$ cat src/rtl/fifo_key_ctrl.sv
// Pushbutton front end for a FIFO: synchronizes and debounces a write and a read
// button, and turns each accepted press into one registered strobe or reject pulse.

module fifo_key_deb #(
  parameter int unsigned DEB_CYCLES = 16,
  parameter int unsigned CNT_W      = 8
) (
  input  logic i_clk,
  input  logic i_rst_n,
  input  logic i_btn,
  output logic o_fire
);

  typedef enum logic [2:0] {IDLE, DEB_PRESS, FIRE, HELD, DEB_REL} state_t;

  localparam logic [CNT_W-1:0] LP_LAST = CNT_W'(DEB_CYCLES - 1);

  logic [1:0]       r_sync;
  logic             w_btn_s;
  state_t           r_state, w_next;
  logic [CNT_W-1:0] r_cnt, w_cnt_next;

  assign w_btn_s = r_sync[1];

  always_ff @(posedge i_clk or negedge i_rst_n) begin
    if (!i_rst_n) begin
      r_sync  <= '0;
      r_state <= IDLE;
      r_cnt   <= '0;
    end else begin
      r_sync  <= {r_sync[0], i_btn};
      r_state <= w_next;
      r_cnt   <= w_cnt_next;
    end
  end

  // o_fire marks the edge that enters FIRE; the parent registers its outputs there
  always_comb begin
    w_next     = r_state;
    w_cnt_next = r_cnt;
    o_fire     = 1'b0;
    unique case (r_state)
      IDLE: begin
        if (w_btn_s) begin
          w_next     = DEB_PRESS;
          w_cnt_next = '0;
        end
      end
      DEB_PRESS: begin
        if (!w_btn_s) begin
          w_next = IDLE;
        end else if (r_cnt == LP_LAST) begin
          w_next = FIRE;
          o_fire = 1'b1;
        end else begin
          w_cnt_next = r_cnt + 1'b1;
        end
      end
      FIRE: w_next = HELD;
      HELD: begin
        if (!w_btn_s) begin
          w_next     = DEB_REL;
          w_cnt_next = '0;
        end
      end
      DEB_REL: begin
        if (w_btn_s) begin
          w_next = HELD;
        end else if (r_cnt == LP_LAST) begin
          w_next = IDLE;
        end else begin
          w_cnt_next = r_cnt + 1'b1;
        end
      end
      default: w_next = IDLE;
    endcase
  end

endmodule

module fifo_key_ctrl #(
  parameter int unsigned WIDTH      = 4,
  parameter int unsigned DEB_CYCLES = 16,
  parameter int unsigned CNT_W      = 8
) (
  input  logic             clock,
  input  logic             reset,
  input  logic             btn_wr,
  input  logic             btn_rd,
  input  logic [WIDTH-1:0] sw_data,
  input  logic             fifo_full,
  input  logic             fifo_empty,
  output logic             write,
  output logic             read,
  output logic [WIDTH-1:0] fifo_in,
  output logic             wr_reject,
  output logic             rd_reject
);

  logic w_wr_fire, w_rd_fire;
  logic r_write, r_read, r_wr_reject, r_rd_reject;
  logic [WIDTH-1:0] r_fifo_in;

  fifo_key_deb #(.DEB_CYCLES(DEB_CYCLES), .CNT_W(CNT_W)) u_deb_wr (
    .i_clk   (clock),
    .i_rst_n (reset),
    .i_btn   (btn_wr),
    .o_fire  (w_wr_fire)
  );

  fifo_key_deb #(.DEB_CYCLES(DEB_CYCLES), .CNT_W(CNT_W)) u_deb_rd (
    .i_clk   (clock),
    .i_rst_n (reset),
    .i_btn   (btn_rd),
    .o_fire  (w_rd_fire)
  );

  // Flags are looked at only on the FIRE-entry edge, so later flag changes cannot retrigger
  always_ff @(posedge clock or negedge reset) begin
    if (!reset) begin
      r_write     <= 1'b0;
      r_read      <= 1'b0;
      r_wr_reject <= 1'b0;
      r_rd_reject <= 1'b0;
      r_fifo_in   <= '0;
    end else begin
      r_write     <= w_wr_fire & ~fifo_full;
      r_wr_reject <= w_wr_fire &  fifo_full;
      r_read      <= w_rd_fire & ~fifo_empty;
      r_rd_reject <= w_rd_fire &  fifo_empty;
      if (w_wr_fire && !fifo_full) begin
        r_fifo_in <= sw_data;
      end
    end
  end

  assign write     = r_write;
  assign read      = r_read;
  assign wr_reject = r_wr_reject;
  assign rd_reject = r_rd_reject;
  assign fifo_in   = r_fifo_in;

endmodule

$ cat config.mk
export PLATFORM = asap7
export DESIGN_NAME = fifo_key_ctrl
export DESIGN_NICKNAME = d
export VERILOG_FILES = /design/src/rtl/fifo_key_ctrl.sv
export SDC_FILE = /design/constraint.sdc
export NUM_CORES = 1
export LEC_CHECK = 0
export BUFFER_PORTS_ARGS = -buffer_cell BUFx2_ASAP7_75t_R
export CAP_MARGIN = 40
export CORE_MARGIN = 1
export CORE_UTILIZATION = 60
export CORNER = BC
export DETAILED_ROUTE_END_ITERATION = 16
export GPL_ROUTABILITY_DRIVEN = 0
export GPL_TIMING_DRIVEN = 1
export PLACE_DENSITY = 0.82
export SYNTH_ARGS = -nofsm -noshare
export SYNTH_HDL_FRONTEND = slang
export SYNTH_SLANG_ARGS = --single-unit
$ cat constraint.sdc
# times in ps, capacitances in fF
create_clock -name clock -period 510 [get_ports clock]
set_clock_uncertainty 15 [all_clocks]
set_input_delay 102 -clock clock [delete_from_list [all_inputs] [get_ports clock]]
set_output_delay 102 -clock clock [all_outputs]
set_load 0.5 [all_outputs]
==> results.py <==
metrics = {
    "floorplan": {
        "initial_core_util_pct": 62.7,
        "ios": 18,
        "fp.coreArea_um2": 43.0,
        "die_w_um": 8.70,
        "die_area_um2": 75.8,
        "std_cell_rows": 24,
        "die_y_um": 8.70,
    },
    "final_layout": {
        "most-common-layout-cells": "34 x DFFASRHQNx1, 34 x TIEHIx1, 32 x INVx1",
        "area_delta_synth_final_pct": 16.5,
        "num_antenna_cells": 0,
        "layout-drive-gt1-share_pct": 23.0,
        "nNetsFinal": 252,
    },
    "power_and_ir_drop": {
        "cellLeakagePower_nw": 14.6,
        "p_per_area_mw_per_mm2": 9270,
        "peakVddDrop_uv": 2230,
    },
    "clock_network": {
        "cts.path.max_buffers": 2,
        "postCtsSetupBuffers": 0,
        "path_clk_slew_ps": 23,
        "ctsHoldBuffers": 0,
        "cts_resized": 0,
        "clock_latency_ps": 38,
        "cts_tree": "built",
        "cts-htree-levels": 2,
        "numCtsBuffers": 5,
        "clkSinkCount": 34,
        "clockRootBuffer": "BUFx2",
    },
    "synth": {
        "synth_top_cell_by_area": "DFFASRHQNx1",
        "yosys_warnings": 1,
        "ys_ff_latch": 34,
        "yosys-top-cells-area": "DFFASRHQNx1 48%, INVx1 5.2%, AND3x1 4.9%",
        "synth_top_area_share_pct": 47.8,
        "syn_area_um2": 27.0,
        "synth.distinct_cells": 30,
        "synth_seq_area_share_pct": 47.8,
        "netlist_instances": 191,
        "syn_avg_cell_area_um2": 0.141,
        "synthArstFlopShare_pct": 100,
        "yosys_most_used_dff": "DFFASRHQNx1",
    },
    "drt": {
        "dr.pass1.iters": 2,
        "wl_per_cell_um": 1.41,
        "avgViaCountPerCell": 6.42,
        "vias": 1869,
        "final_antenna_net_count": 0,
        "drc_errors": 0,
        "drt_iter0_drc": 34,
        "finalWirelength_um": 410,
    },
    "worst_setup_path": {
        "crit_chain": "OR4x2 > OR5x1 > OR3x1 > NAND2x1 > OA21x2",
        "crit_type": "flip-flop to flip-flop",
        "cp-end-kind": "flip-flop",
        "cp_slowest_cell": "DFFASRHQNx1",
        "worst-path-buf-inv": 0,
        "worstPathArrival_ps": 258,
        "cp_max_fo": 8,
        "start_kind": "flip-flop",
        "path_delay_family": "simple AND/OR/NAND/NOR gates",
        "critPathRequiredTime_ps": 521,
        "slowest_delay_ps": 59,
    },
    "grt": {
        "grt_start_max_net_pins": 35,
        "gr-total-overflow": 0,
        "grt_pass1_wl_um": 701,
        "grt_pass1_vias": 1631,
        "grtUsageTotal_pct": 7.03,
    },
    "timing": {
        "setup_viol": 0,
        "period_share_pct": 48.6,
        "rsz0062_at_grt": "no",
        "fmax_mhz": 4040,
        "worst_pin_slew_ps": 112,
        "slew_headroom_pct": 65.0,
        "drv_slew": 0,
        "fin_ws_ps": 262,
        "final.setup.tns_ps": 0,
        "finalHoldViolCount": 0,
        "min_period_ps": 248,
    },
    "job": {
        "cap_violations": 0,
    },
    "min_path": {
        "hp-class": "flip-flop to flip-flop",
    },
    "placement": {
        "preCtsSetupSlack_ps": 266,
        "port_buffers": 17,
        "hpwl_um": 286,
    },
    "run_status": {
        "status": "completed",
    },
}
-- kinds of logic after synthesis --
logic type             after synthesis  synth area share (%)
XOR/XNOR                             2                  1.19
AND/OR/NAND/NOR                     69                  24.8
buffers and inverters               38                  7.14
AO/OA/AOI/OAI                       47                  19.0
other                                1                 0.162
flip-flops                          34                  47.8
-- layout make-up --
class	count	area, µm²
tie cells	34	1.49
inverters	32	1.40
clock buffers	8	0.889
repair buffers	17	1.24
well taps	48	1.40
multi-input cells	118	12.1
fillers	252	11.6
flip-flops and latches	34	12.9
-- stage by stage --
stage               std cells  power, W  util [%]  instance area, µm²  hold WS (ps)
floorplan                 224  0.000213         -                28.4          15.8
global placement          283  0.000219      70.9                30.5          16.0
detailed placement        283  0.000220      70.9                30.5          16.4
CTS                       291  0.000292      73.0                31.4          16.7
global route              291  0.000301      73.0                31.4          18.1
finish                    291  0.000291      73.0                31.4          16.1
-- worst paths after layout --
kind,from,end,slack [ps],cells after the start
hold / removal,u_deb_wr.r_sync[0]$_DFF_PN0_,u_deb_wr.r_sync[1]$_DFF_PN0_,16,1
max in group asynchronous,reset,u_deb_wr.r_cnt[7]$_DFFE_PN0P_,390,1
min in group asynchronous,reset,fifo_in[1]$_DFFE_PN0P_,63,1
hold reg to reg,u_deb_wr.r_sync[0]$_DFF_PN0_,u_deb_wr.r_sync[1]$_DFF_PN0_,16,1
setup reg to reg,u_deb_wr.r_cnt[0]$_DFFE_PN0P_,fifo_in[0]$_DFFE_PN0P_,262,5
setup / recovery,u_deb_wr.r_cnt[0]$_DFFE_PN0P_,fifo_in[0]$_DFFE_PN0P_,262,5
-- flip-flops by register name, indices dropped and copies added, names as in the netlist --
signal and cells:
u_deb_rd.r_cnt 8, u_deb_wr.r_cnt 8, fifo_in 4, u_deb_rd.r_state 3, u_deb_wr.r_state 3, u_deb_rd.r_sync 2
u_deb_wr.r_sync 2, rd_reject 1, read 1, wr_reject 1, write 1
-- cells in the mapped netlist, drive strengths merged, types with 2 or more instances --
cell type / count
AND2: 7
AND3: 15
AND4: 7
AO21: 14
AO221: 5
AO32: 3
AOI21: 3
BUF: 6
DFFASRHQN: 34
INV: 32
NAND2: 8
NOR2: 7
NOR3: 2
OA21: 11
OA211: 3
OAI21: 6
OAI22: 2
OR2: 5
OR3: 11
OR4: 5
XOR2: 2
-- where the power goes --
part	switching (W)	internal (W)	leakage (nW)
Clock	0.0000333	0.0000395	0.674
Sequential	0.0000266	0.0000929	3.69
Combinational	0.0000518	0.0000472	10.2
Total	0.000112	0.000180	14.6
-- metal layers --
metal | routed length (µm) | GRT usage [%]
M2 | 167 | 16.5
M7 | 0 | 0
M5 | 12 | 2.60
M3 | 197 | 13.1
M4 | 32 | 2.38
M6 | 0 | 0
No activity file was read; power rests on OpenSTA's default activity.
